## src/rtl/alu_mc_core.sv

```systemverilog
// Multi-cycle 8-bit ALU: single-cycle logic/arith ops, iterative shift-add multiply,
// optional restoring divide enabled by the ALU_MC_CORE_DIV_EN macro.
module alu_mc_core (
    input  logic        clk,
    input  logic        rst,
    input  logic        start,
    input  logic [7:0]  a,
    input  logic [7:0]  b,
    input  logic [3:0]  s,
    output logic [15:0] out,
    output logic        busy,
    output logic        done,
    output logic        err
);

    typedef enum logic [1:0] {IDLE, CALC, DONE} state_t;

    state_t      state, state_nxt;
    logic [7:0]  op_a;
    logic [7:0]  sreg;
    logic [15:0] acc;
    logic [2:0]  cnt;
    logic        is_multi;
    logic        err_single;
    logic [15:0] mul_acc;

    function automatic logic [15:0] alu_single(input logic [7:0] x, input logic [7:0] y,
                                               input logic [3:0] op);
        logic signed [8:0] diff;
        logic [15:0]       r;
        diff = $signed({1'b0, x}) - $signed({1'b0, y});
        r    = 16'h0000;
        case (op)
            4'd0:    r = {7'b0, {1'b0, x} + {1'b0, y}};
            4'd1:    r = {{7{diff[8]}}, diff};
            4'd2:    r = {8'h00, x & y};
            4'd3:    r = {8'h00, x | y};
            4'd4:    r = {8'h00, x ^ y};
            4'd5:    r = {8'h00, ~x};
            4'd6:    r = {7'b0, x, 1'b0};
            4'd7:    r = {8'h00, 1'b0, x[7:1]};
            4'd10:   r = {14'b0, (x > y), (x == y)};
            4'd11:   r = {7'b0, {1'b0, x} + 9'd1};
            4'd12:   r = {7'b0, {1'b0, x} - 9'd1};
            4'd13:   r = {8'h00, ~(x & y)};
            4'd14:   r = {8'h00, ~(x | y)};
            4'd15:   r = {8'h00, ~(x ^ y)};
            default: r = 16'h0000;
        endcase
        return r;
    endfunction

`ifdef ALU_MC_CORE_DIV_EN
    logic [7:0] op_b;
    logic [3:0] op_s;
    logic [8:0] rem_sh;
    logic [8:0] div_rem;
    logic       div_ge;
    logic [7:0] div_q;

    assign is_multi   = (s == 4'd8) || (s == 4'd9);
    assign err_single = 1'b0;

    // Restoring step: remainder lives in acc[8:0], dividend shifts out of sreg as quotient shifts in.
    assign rem_sh  = {acc[7:0], sreg[7]};
    assign div_ge  = (rem_sh >= {1'b0, op_b});
    assign div_rem = div_ge ? (rem_sh - {1'b0, op_b}) : rem_sh;
    assign div_q   = {sreg[6:0], div_ge};
`else
    assign is_multi   = (s == 4'd8);
    assign err_single = (s == 4'd9);
`endif

    assign mul_acc = acc + (sreg[0] ? ({8'h00, op_a} << cnt) : 16'h0000);

    assign busy = (state != IDLE);
    assign done = (state == DONE);

    always_ff @(posedge clk or posedge rst) begin
        if (rst) state <= IDLE;
        else     state <= state_nxt;
    end

    always_comb begin
        state_nxt = state;
        case (state)
            IDLE:    if (start) state_nxt = is_multi ? CALC : DONE;
            CALC:    if (cnt == 3'd7) state_nxt = DONE;
            DONE:    state_nxt = IDLE;
            default: state_nxt = IDLE;
        endcase
    end

    always_ff @(posedge clk or posedge rst) begin
        if (rst) begin
            out  <= 16'h0000;
            err  <= 1'b0;
            op_a <= 8'h00;
            sreg <= 8'h00;
            acc  <= 16'h0000;
            cnt  <= 3'd0;
`ifdef ALU_MC_CORE_DIV_EN
            op_b <= 8'h00;
            op_s <= 4'h0;
`endif
        end else begin
            case (state)
                IDLE: if (start) begin
                    op_a <= a;
                    cnt  <= 3'd0;
                    acc  <= 16'h0000;
                    sreg <= (s == 4'd8) ? b : a;
`ifdef ALU_MC_CORE_DIV_EN
                    op_b <= b;
                    op_s <= s;
`endif
                    if (!is_multi) begin
                        out <= alu_single(a, b, s);
                        err <= err_single;
                    end
                end
                CALC: begin
                    cnt <= cnt + 3'd1;
`ifdef ALU_MC_CORE_DIV_EN
                    if (op_s == 4'd9) begin
                        acc  <= {7'b0, div_rem};
                        sreg <= div_q;
                        if (cnt == 3'd7) begin
                            out <= (op_b == 8'h00) ? 16'hFFFF : {div_rem[7:0], div_q};
                            err <= (op_b == 8'h00);
                        end
                    end else
`endif
                    begin
                        acc  <= mul_acc;
                        sreg <= {1'b0, sreg[7:1]};
                        if (cnt == 3'd7) begin
                            out <= mul_acc;
                            err <= 1'b0;
                        end
                    end
                end
                default: ;
            endcase
        end
    end

endmodule

```

## config.mk

```make
export PLATFORM = ihp-sg13g2
export DESIGN_NAME = alu_mc_core
export DESIGN_NICKNAME = d
export VERILOG_FILES = /design/src/rtl/alu_mc_core.sv
export SDC_FILE = /design/constraint.sdc
export NUM_CORES = 1
export LEC_CHECK = 0
export BUFFER_PORTS_ARGS = -buffer_cell sg13g2_buf_2
export CAP_MARGIN = 0
export CORE_ASPECT_RATIO = 1.75
export CORE_MARGIN = 18
export CORE_UTILIZATION = 57
export DETAILED_ROUTE_END_ITERATION = 10
export PLACE_DENSITY = 0.79
export SYNTH_ARGS = -nofsm -noshare
export SYNTH_HDL_FRONTEND = slang
export SYNTH_SLANG_ARGS = --single-unit
export TNS_END_PERCENT = 1
```

## constraint.sdc

```tcl
create_clock -name clk -period 2.1 [get_ports clk]
set_clock_uncertainty 0.2 [all_clocks]
set_input_delay 0.105 -clock clk [delete_from_list [all_inputs] [get_ports clk]]
set_output_delay 0.105 -clock clk [all_outputs]
set_load 0.02 [all_outputs]
```

==> results.toml, run 1 <==
[clock_network]
clockBufferDepth = 2
ctsRootBufferMaster = "buf_8"
register_clock_pin_slew_on_the_reported_worst_setup_and_hold_paths_ns = 0.03
cts.hold.buffers_added = 0
tritoncts_num_sinks = 54
cts-buffers-inserted = 9
cts_tree = "built"
cts_htree_levels = 3
source_to_sink_clock_delay_at_the_later_pin_of_the_worst_skew_pair_ns = 0.18

[placed_design]
place.detailed.instances = 1001
hpwlAfterDp_mm = 22.97
finalWeightedCongestion = 0.5908
placed_cell_area_um2 = 11600
portBuffers = 41

[die]
initial_core_util = 0.5782
die-width_um = 138.6
i_o_pins = 42
floorplan.core_area_um2 = 18160
die_h_um = 215.6
tap-cell-count = 0
die_area_um2 = 29880
row_count = 47

[setup_path]
crit_path_start_kind = "flip-flop"
worst-path-max-fanout = 5
worstPathRequired_ns = 1.95
worst_setup_slack_for_register_to_register_paths_ns = -0.35
timing_worst_setup_path_type = "flip-flop to flip-flop"
worst-endpoint-arrival_ns = 2.30
worstReg2RegEnd = "acc[14]"
crit_slowest_cell = "a221oi_1"
cells_traversed_along_the_worst_timing_path = "mux2_2 > buf_1 > mux4_1 > and3_1 > a221oi_1 > a22oi_1 > buf_4 > buf_1 > nor2_2 > a21oi_2 > a221oi_1 > or3_1 > o21ai_1 > a22oi_1"
crit_path_end_kind = "flip-flop"
crit_path_max_incr_delay_ns = 0.24
worstReg2RegStart = "cnt[2]"
rr_worst_depth = 14

[synth]
synth_nets = 871
yosys.area_share.simple = 0.3103
syn_area_per_cell_um2 = 12.38
postSynthRegisterBits = 54
synthCells = 848
multiplexer_fraction_of_the_synthesized_cell_area = 0.06497
syn-cell-area_um2 = 10500
synth.yosys.seq_area_share = 0.2519
count_of_warnings_emitted_by_yosys = 1
synth_compound_area_frac = 0.2219
synthXorXnorAreaFrac = 0.06359
combinational_family_with_the_most_area_after_synthesis = "simple AND/OR/NAND/NOR gates"
synthDistinctLibCells = 40
synth-main-ff-cell = "dfrbpq_1"

[flow_run]
drv.max_cap_violation_count = 0

[hold_path]
timing.hold.worst.class = "input pin to flip-flop"
timing.hold.worst_endpoint = "sreg[7]"
worstHoldPathCells = 3
worstHoldStart = "a[7]"

[grt]
global_route.usage.total = 0.1301
globalRouteOverflowTotal = 0
first_global_vias = 6587
antenna_found_initial = 0
grt_first_pass_wirelength_mm = 43.90
largest_net_degree_at_the_start_of_global_routing = 9

[layout]
layout.core_utilization = 0.6743
mostFrequentLayoutCell = "buf_1"
post-route-cell-area_um2 = 12250
final_nets = 1066
ff_latch_area_um2 = 2651
fillers = 941
multiInputGateArea_um2 = 7031
final-instance-count-excl-fill = 1043
area_delta_synth_final_pct = 16.62
diodes = 0
most-common-layout-cells = "198 x buf_1, 101 x o21ai_1, 88 x nand2_1, 76 x nor2_1, 60 x buf_2"
layout-drive-gt1-share = 0.1198

[timing]
unrepaired_setup_endpoints_after_global_routing = "true"
setup_tns_ns = -4.561
layout_worst_path_cycle_share = 1.169
finalSetupViolations = 21
fmaxAchievable_ghz = 0.4075
transition_at_the_pin_with_the_smallest_max_transition_slack_ns = 0.4454
slew_headroom = 0.8224
layout_min_cycle_time_ns = 2.454
drv_fanout = 0
final_number_of_max_transition_violations = 0
fin_ws_ns = -0.3543
timing_hold_violations_final = 0

[power]
power.switching_uw = 951.1
power.internal_uw = 2367
irDropWorstVdd_mv = 2.932
swShare = 0.2866
pwr-share-comb = 0.325
static-leakage-power_uw = 0.4370
power_per_cell_area_nw_per_um2 = 271.0
clockPowerShare = 0.169
seq_power_share = 0.506

[status]
status = "complete, but fails checks"
failed_checks = "negative setup slack"

[detailed_routing]
final_antenna_net_count = 0
initialDrtViolationCount = 892
routed_wire_per_std_cell_um = 27.66
drt_pass1_iterations = 5
routed_wirelength_mm = 28.85
vias_per_cell = 7.227
drc = 0
num_vias = 7538
[state kept, by name (all words and copies together) (netlist names)]
signal and count:
acc 16, out 16, op_a 8, sreg 8
cnt 3, state 2, err 1
[critical path: cells and delay by family, from the launching register on]
kind / cells / cell delay, ns
simple gates: 3 / 0.37
buf+inv: 3 / 0.28
compound gates: 6 / 0.84
flops: 1 / 0.22
mux: 2 / 0.42
[through the flow]
step / setup WS [ns] / hold WS, ns / power (uW)
global placement: -0.1653 / 0.07704 / 2661
floorplan: 0.01980 / 0.04109 / 2344
detailed placement: -0.3037 / 0.08644 / 2708
finish: -0.3543 / 0.03305 / 3319
global route: -0.4652 / 0.02775 / 3465
CTS: -0.1717 / 0.01052 / 3293
[cell families (layout without fill, tap and decap cells)]
kind of cell,Yosys count,after routing
AO/OA/AOI/OAI,229,229
XOR/XNOR,46,46
buffers and inverters,116,311
flip-flops,54,54
multiplexers,33,33
AND/OR/NAND/NOR,370,370
[area by class of cell]
class | instances | share of cell area
multi-input cells | 678 | 0.5741
inverters | 32 | 0.01467
clock buffers | 9 | 0.01733
flip-flops and latches | 54 | 0.2164
clock inverters | 2 | 0.0008889
repair buffers | 268 | 0.1766
[layer usage]
layer	GRT usage	wire length [um]
Metal2	0.3903	13870
Metal3	0.1309	9021
Metal4	0.04394	5945
Metal5	0	11
[synthesized netlist by cell type (3+ instances only)]
cell / number / area [um^2]
xnor2_1: 35 / 508.0
nor2b_1: 23 / 208.7
nand4_1: 18 / 196.0
a21o_1: 14 / 177.8
or3_1: 4 / 50.80
or2_1: 14 / 127.0
buf_4: 5 / 72.58
nor2_1: 79 / 573.4
a221oi_1: 16 / 232.2
inv_2: 3 / 21.77
xor2_1: 11 / 159.7
mux4_1: 4 / 152.4
a21oi_1: 48 / 435.5
and2_1: 21 / 190.5
mux2_1: 27 / 489.9
nor3_1: 25 / 226.8
and3_1: 9 / 114.3
inv_1: 29 / 157.9
nor2_2: 3 / 32.66
buf_1: 65 / 471.7
dfrbpq_1: 54 / 2645
nand2_1: 91 / 660.4
nand3_1: 37 / 335.7
nor4_1: 7 / 76.20
o21ai_1: 101 / 916.3
a22oi_1: 43 / 466.5
nand2b_1: 23 / 208.7
a21oi_2: 7 / 101.6
buf_2: 11 / 99.79
nor4_2: 5 / 108.9
[how the worst max path moves through the flow]
stage | from | to | slack (ns)
2_1_floorplan | cnt[0] | out[14] | 0.02
3_3_place_gp | cnt[0] | acc[15] | -0.17
3_5_place_dp | cnt[0] | out[14] | -0.30
4_1_cts | cnt[0] | acc[14] | -0.17
5_1_grt | cnt[2] | out[6] | -0.47
6_report | cnt[2] | acc[14] | -0.35
[power by group through the flow]
stage | clock network [uW] | registers (uW) | logic [uW]
2_1_floorplan | 0 | 1710 | 639
3_3_place_gp | 0 | 1680 | 978
3_5_place_dp | 0 | 1690 | 1020
4_1_cts | 566 | 1680 | 1050
5_1_grt | 603 | 1690 | 1170
6_report | 562 | 1680 | 1080
[what timing repair did]
action / CTS / global route
setup endpoints to repair: 19 / 23
endpoints found under the hold margin: 0 / 0
pin swaps: 39 / 29
gates resized for setup: 21 / 17
setup buffers: 21 / 10
No activity file was read; power rests on OpenSTA's default activity.
==> run 2: changes to the inputs <==
==> constraint.sdc (replaced) <==
create_clock -name clk -period 2.04 [get_ports clk]
set_clock_uncertainty 0.2 [all_clocks]
set_input_delay 0.102 -clock clk [delete_from_list [all_inputs] [get_ports clk]]
set_output_delay 0.102 -clock clk [all_outputs]
set_load 0.02 [all_outputs]
==> results.toml, run 2 (synthesized netlist as in run 1, its figures left out) <==
[layout]
post-route-cell-area_um2 = 12440
area_delta_synth_final_pct = 18.47
final_nets = 1078
most-common-layout-cells = "207 x buf_1, 101 x o21ai_1, 87 x nand2_1, 75 x nor2_1, 65 x buf_2"
layout.core_utilization = 0.6849
multiInputGateArea_um2 = 7022
fillers = 884
mostFrequentLayoutCell = "buf_1"
ff_latch_area_um2 = 2654
layout-drive-gt1-share = 0.1264
biggest_regs = "acc x16, out x16"
diodes = 0

[detailed_routing]
routed_wirelength_mm = 28.29
final_antenna_net_count = 0
route.layer.metal2.wl_mm = 14.31
drc = 0
vias_per_cell = 6.997
num_vias = 7417
initialDrtViolationCount = 809
routed_wire_per_std_cell_um = 26.69
dr_wl_metal4_mm = 5.153
max_used_layer = "Metal5"
metal3_length_mm = 8.778
drt_pass1_iterations = 5

[timing]
layout_min_cycle_time_ns = 2.337
timing_hold_violations_final = 0
fin_ws_ns = -0.2972
unrepaired_setup_endpoints_after_global_routing = "true"
fmaxAchievable_ghz = 0.4279
drv_fanout = 0
final_number_of_max_transition_violations = 0
slew_headroom = 0.8431
finalSetupViolations = 20
layout_worst_path_cycle_share = 1.146
setup_tns_ns = -4.491
transition_at_the_pin_with_the_smallest_max_transition_slack_ns = 0.3934

[die]
die_h_um = 215.6
die-width_um = 138.6
row_count = 47
initial_core_util = 0.5782
die_area_um2 = 29880
floorplan.core_area_um2 = 18160
i_o_pins = 42
tap-cell-count = 0

[power]
clockPowerShare = 0.177
swShare = 0.2854
static-leakage-power_uw = 0.4387
irDropWorstVdd_mv = 1.846
pwr-share-comb = 0.325
power.switching_uw = 992.0
seq_power_share = 0.498
power.internal_uw = 2484
power_per_cell_area_nw_per_um2 = 279.4

[placed_design]
finalWeightedCongestion = 0.5975
hpwlAfterDp_mm = 22.86
portBuffers = 41
placed_cell_area_um2 = 11720

[clock_network]
tritoncts_num_sinks = 54
ctsRootBufferMaster = "buf_8"
source_to_sink_clock_delay_at_the_later_pin_of_the_worst_skew_pair_ns = 0.18
cts-buffers-inserted = 9
cts_tree = "built"
clockBufferDepth = 2
cts_htree_levels = 3
register_clock_pin_slew_on_the_reported_worst_setup_and_hold_paths_ns = 0.03

[setup_path]
critical_path.startpoint = "cnt[1]"
crit_path_max_incr_delay_ns = 0.24
worstSetupPathDepth = 15
worstPathRequired_ns = 1.89
crit_path_end_kind = "flip-flop"
worst-endpoint-arrival_ns = 2.19
timing.critical_path.mode_cell = "o21ai_1"
worst-path-max-fanout = 5
cells_traversed_along_the_worst_timing_path = "mux2_1 > a22oi_1 > buf_1 > a21oi_2 > o21ai_1 > nand4_1 > buf_2 > o21ai_1 > buf_2 > and2_2 > a21oi_2 > a221oi_1 > or3_1 > o21ai_1 > a22oi_1"
worst_setup_slack_for_register_to_register_paths_ns = -0.30
crit_path_start_kind = "flip-flop"
rr_worst_depth = 15
critPathCapture = "acc[14]"
crit_slowest_cell = "dfrbpq_2"
worstReg2RegEnd = "acc[14]"
timing_worst_setup_path_type = "flip-flop to flip-flop"
crit_family = "compound AO/OA/AOI/OAI gates"
critPathBufInv = 3
worstReg2RegStart = "cnt[1]"

[grt]
grt_first_pass_wirelength_mm = 42.95
antenna_found_initial = 0
globalRouteOverflowTotal = 0
first_global_vias = 6532
global_route.usage.total = 0.1271
largest_net_degree_at_the_start_of_global_routing = 9

[status]
failed_checks = "negative setup slack"
status = "complete, but fails checks"

[hold_path]
timing.hold.worst.class = "input pin to async pin"

[flow_run]
drv.max_cap_violation_count = 0
run 2: layout make-up:
| cell class | count | area share |
|---|---|---|
| multi-input combinational | 678 | 0.5644 |
| sequential | 54 | 0.2134 |
| timing repair buffer | 280 | 0.1868 |
| clock buffer | 14 | 0.01998 |
| inverter | 32 | 0.01458 |
| clock inverter | 2 | 0.0008750 |
run 2: how the worst min path moves through the flow:
stage / from / endpoint / cells after the start
after floorplan: a[7] / op_a[7] / 2
after global placement: sreg[1] / sreg[1] / 2
after detailed placement: sreg[4] / sreg[4] / 2
after CTS: rst / state[1] / 3
after global routing: rst / state[1] / 3
final: rst / state[1] / 3
run 2: repair_timing:
item | in CTS | in global routing
hold buffers | 2 | 0
setup buffers | 12 | 14
pin swaps | 21 | 24
resized for setup | 29 | 20
endpoints found under the hold margin | 2 | 0
endpoints found under the setup margin | 20 | 22
run 2: worst min-delay path, stage by stage:
cell and delay [ns]:
buf_2 0.06, inv_1 0.04, buf_2 0.14
run 2: power by group through the flow:
stage          sequential [uW]  clock [uW]  combinational (uW)
2_1_floorplan             1760           0                 658
3_3_place_gp              1730           0                1010
3_5_place_dp              1740           0                1060
4_1_cts                   1730         617                1080
5_1_grt                   1740         656                1220
6_report                  1730         616                1130
run 2: metal layers:
metal | track usage | vias to the layer above
Metal1 | - | 3433
Metal2 | 0.3847 | 3308
Metal3 | 0.1308 | 664
Metal4 | 0.03576 | 12
Metal5 | 0 | -
run 2: metrics by stage:
| stage | power (uW) | std cells | hold WS (ns) | setup slack [ns] |
|---|---|---|---|---|
| 3_5_place_dp | 2793 | 1017 | 0.08105 | -0.3298 |
| 4_1_cts | 3423 | 1047 | 0.07038 | -0.1865 |
| 2_1_floorplan | 2414 | 848 | 0.03809 | 0.004818 |
| 3_3_place_gp | 2744 | 1017 | 0.07540 | -0.1848 |
| 6_report | 3476 | 1060 | 0.08508 | -0.2972 |
| 5_1_grt | 3619 | 1060 | 0.08169 | -0.4090 |
==> run 3: changes to the inputs <==
--- a/config.mk
+++ b/config.mk
@@ -11,7 +11,7 @@
 export CORE_MARGIN = 18
 export CORE_UTILIZATION = 57
 export DETAILED_ROUTE_END_ITERATION = 10
-export PLACE_DENSITY = 0.79
+export PLACE_DENSITY = 0.83
 export SYNTH_ARGS = -nofsm -noshare
 export SYNTH_HDL_FRONTEND = slang
 export SYNTH_SLANG_ARGS = --single-unit
==> results.toml, run 3 (synthesized netlist as in run 1, its figures left out) <==
[status]
status = "complete, but fails checks"
failed_checks = "negative setup slack"

[timing]
final_number_of_max_transition_violations = 0
layout_worst_path_cycle_share = 1.102
fin_ws_ns = -0.2088
transition_at_the_pin_with_the_smallest_max_transition_slack_ns = 0.3749
timing.hold.ws_ns = 0.02069
fmaxAchievable_ghz = 0.4447
unrepaired_setup_endpoints_after_global_routing = "true"
layout_min_cycle_time_ns = 2.249
slew_headroom = 0.8505
drv_fanout = 0
finalSetupViolations = 16
timing_hold_violations_final = 0

[detailed_routing]
num_vias = 7335
routed_wirelength_mm = 27.58
drc = 0
initialDrtViolationCount = 717
routed_wire_per_std_cell_um = 25.97
vias_per_cell = 6.907
final_antenna_net_count = 0
drt_pass1_iterations = 5

[layout]
final_nets = 1080
most-common-layout-cells = "216 x buf_1, 101 x o21ai_1, 87 x nand2_1, 77 x nor2_1, 64 x buf_2"
area_delta_synth_final_pct = 17.85
diodes = 0
mostFrequentLayoutCell = "buf_1"
biggest_regs = "acc x16, out x16"
layout.core_utilization = 0.6814
layout-drive-gt1-share = 0.1177
post-route-cell-area_um2 = 12380

[die]
i_o_pins = 42
initial_core_util = 0.5782
tap-cell-count = 0
row_count = 47
die_area_um2 = 29880
die_h_um = 215.6
die-width_um = 138.6
floorplan.core_area_um2 = 18160

[setup_path]
rr_worst_depth = 15
worstReg2RegStart = "cnt[1]"
worst_setup_slack_for_register_to_register_paths_ns = -0.21
crit_path_end_kind = "flip-flop"
worstReg2RegEnd = "out[15]"
worstPathRequired_ns = 1.90
timing_worst_setup_path_type = "flip-flop to flip-flop"
crit_path_start_kind = "flip-flop"
worst-endpoint-arrival_ns = 2.11
worst-path-max-fanout = 5
critical_path.startpoint = "cnt[1]"
critPathCapture = "out[15]"

[clock_network]
cts_tree = "built"
register_clock_pin_slew_on_the_reported_worst_setup_and_hold_paths_ns = 0.03
clockBufferDepth = 2
tritoncts_num_sinks = 54
ctsRootBufferMaster = "buf_8"
source_to_sink_clock_delay_at_the_later_pin_of_the_worst_skew_pair_ns = 0.18
cts_htree_levels = 3
cts-buffers-inserted = 9

[flow_run]
drv.max_cap_violation_count = 0

[grt]
globalRouteOverflowTotal = 0
grt_first_pass_wirelength_mm = 42.34
largest_net_degree_at_the_start_of_global_routing = 9
antenna_found_initial = 0
first_global_vias = 6194
global_route.usage.total = 0.1265

[power]
total_power_draw_uw = 3460
irDropWorstVdd_mv = 3.110
static-leakage-power_uw = 0.4217
power_per_cell_area_nw_per_um2 = 279.6

[hold_path]
timing.hold.worst.class = "input pin to flip-flop"

[placed_design]
hpwlAfterDp_mm = 22.68
finalWeightedCongestion = 0.5622
placement.setup.worst_slack_ns = -0.2308
placed_cell_area_um2 = 11800
portBuffers = 41
-- run 3: layout make-up --
cell class                 instances  area (um^2)
clock inverter                     2        10.89
clock buffer                      14        248.6
multi-input combinational        678         7024
fill                             971         5788
inverter                          32        186.9
sequential                        54         2654
timing repair buffer             282         2252
-- run 3: worst min path at each step --
stage | cells after the start | start | to | slack, ns
CTS | 3 | a[7] | op_a[7] | 0.008
detailed placement | 2 | sreg[5] | sreg[5] | 0.08
global placement | 2 | sreg[5] | sreg[5] | 0.07
finish | 3 | a[7] | op_a[7] | 0.02
floorplan | 2 | a[7] | op_a[7] | 0.04
global route | 3 | a[7] | op_a[7] | 0.03
-- run 3: layer usage --
metal | up-vias | global-route usage | part of all wire | wire length (um)
Metal3 | 641 | 0.1245 | 0.31 | 8427
Metal5 | - | 0 | 0.0015 | 41
Metal2 | 3250 | 0.3954 | 0.51 | 14020
Metal4 | 12 | 0.03063 | 0.18 | 5096
Metal1 | 3432 | - | - | -
-- run 3: what timing repair did --
item                                    CTS  global route
resized for setup                        24            12
cloned                                    0             0
pin swaps                                31            16
setup buffers                            10             5
hold endpoints to repair                  1             0
hold buffers                              1             0
endpoints found under the setup margin   16            20
-- run 3: power breakdown --
part           total, uW  internal, uW  switching [uW]
Clock                620           355             264
Combinational       1110           477             628
Sequential          1730          1650            89.4
Total               3460          2480             982
-- run 3: worst max-delay path, cell delays in order (launching register included) --
cell and delay, ns:
dfrbpq_2 0.21, buf_8 0.09, buf_1 0.09, inv_4 0.05
mux4_1 0.24, buf_1 0.10, nand2_2 0.06, a22oi_1 0.09
nand2b_1 0.15, nand2b_1 0.12, a22oi_1 0.13, or2_1 0.15
nor3_2 0.06, nor4_2 0.19, or4_1 0.15, nand3_1 0.06
-- run 3: metrics by stage --
step / cells / setup TNS [ns]
after floorplan: 848 / 0
after global placement: 1030 / -1.605
after detailed placement: 1030 / -2.714
after CTS: 1057 / -1.285
after global routing: 1062 / -4.944
final: 1062 / -2.470
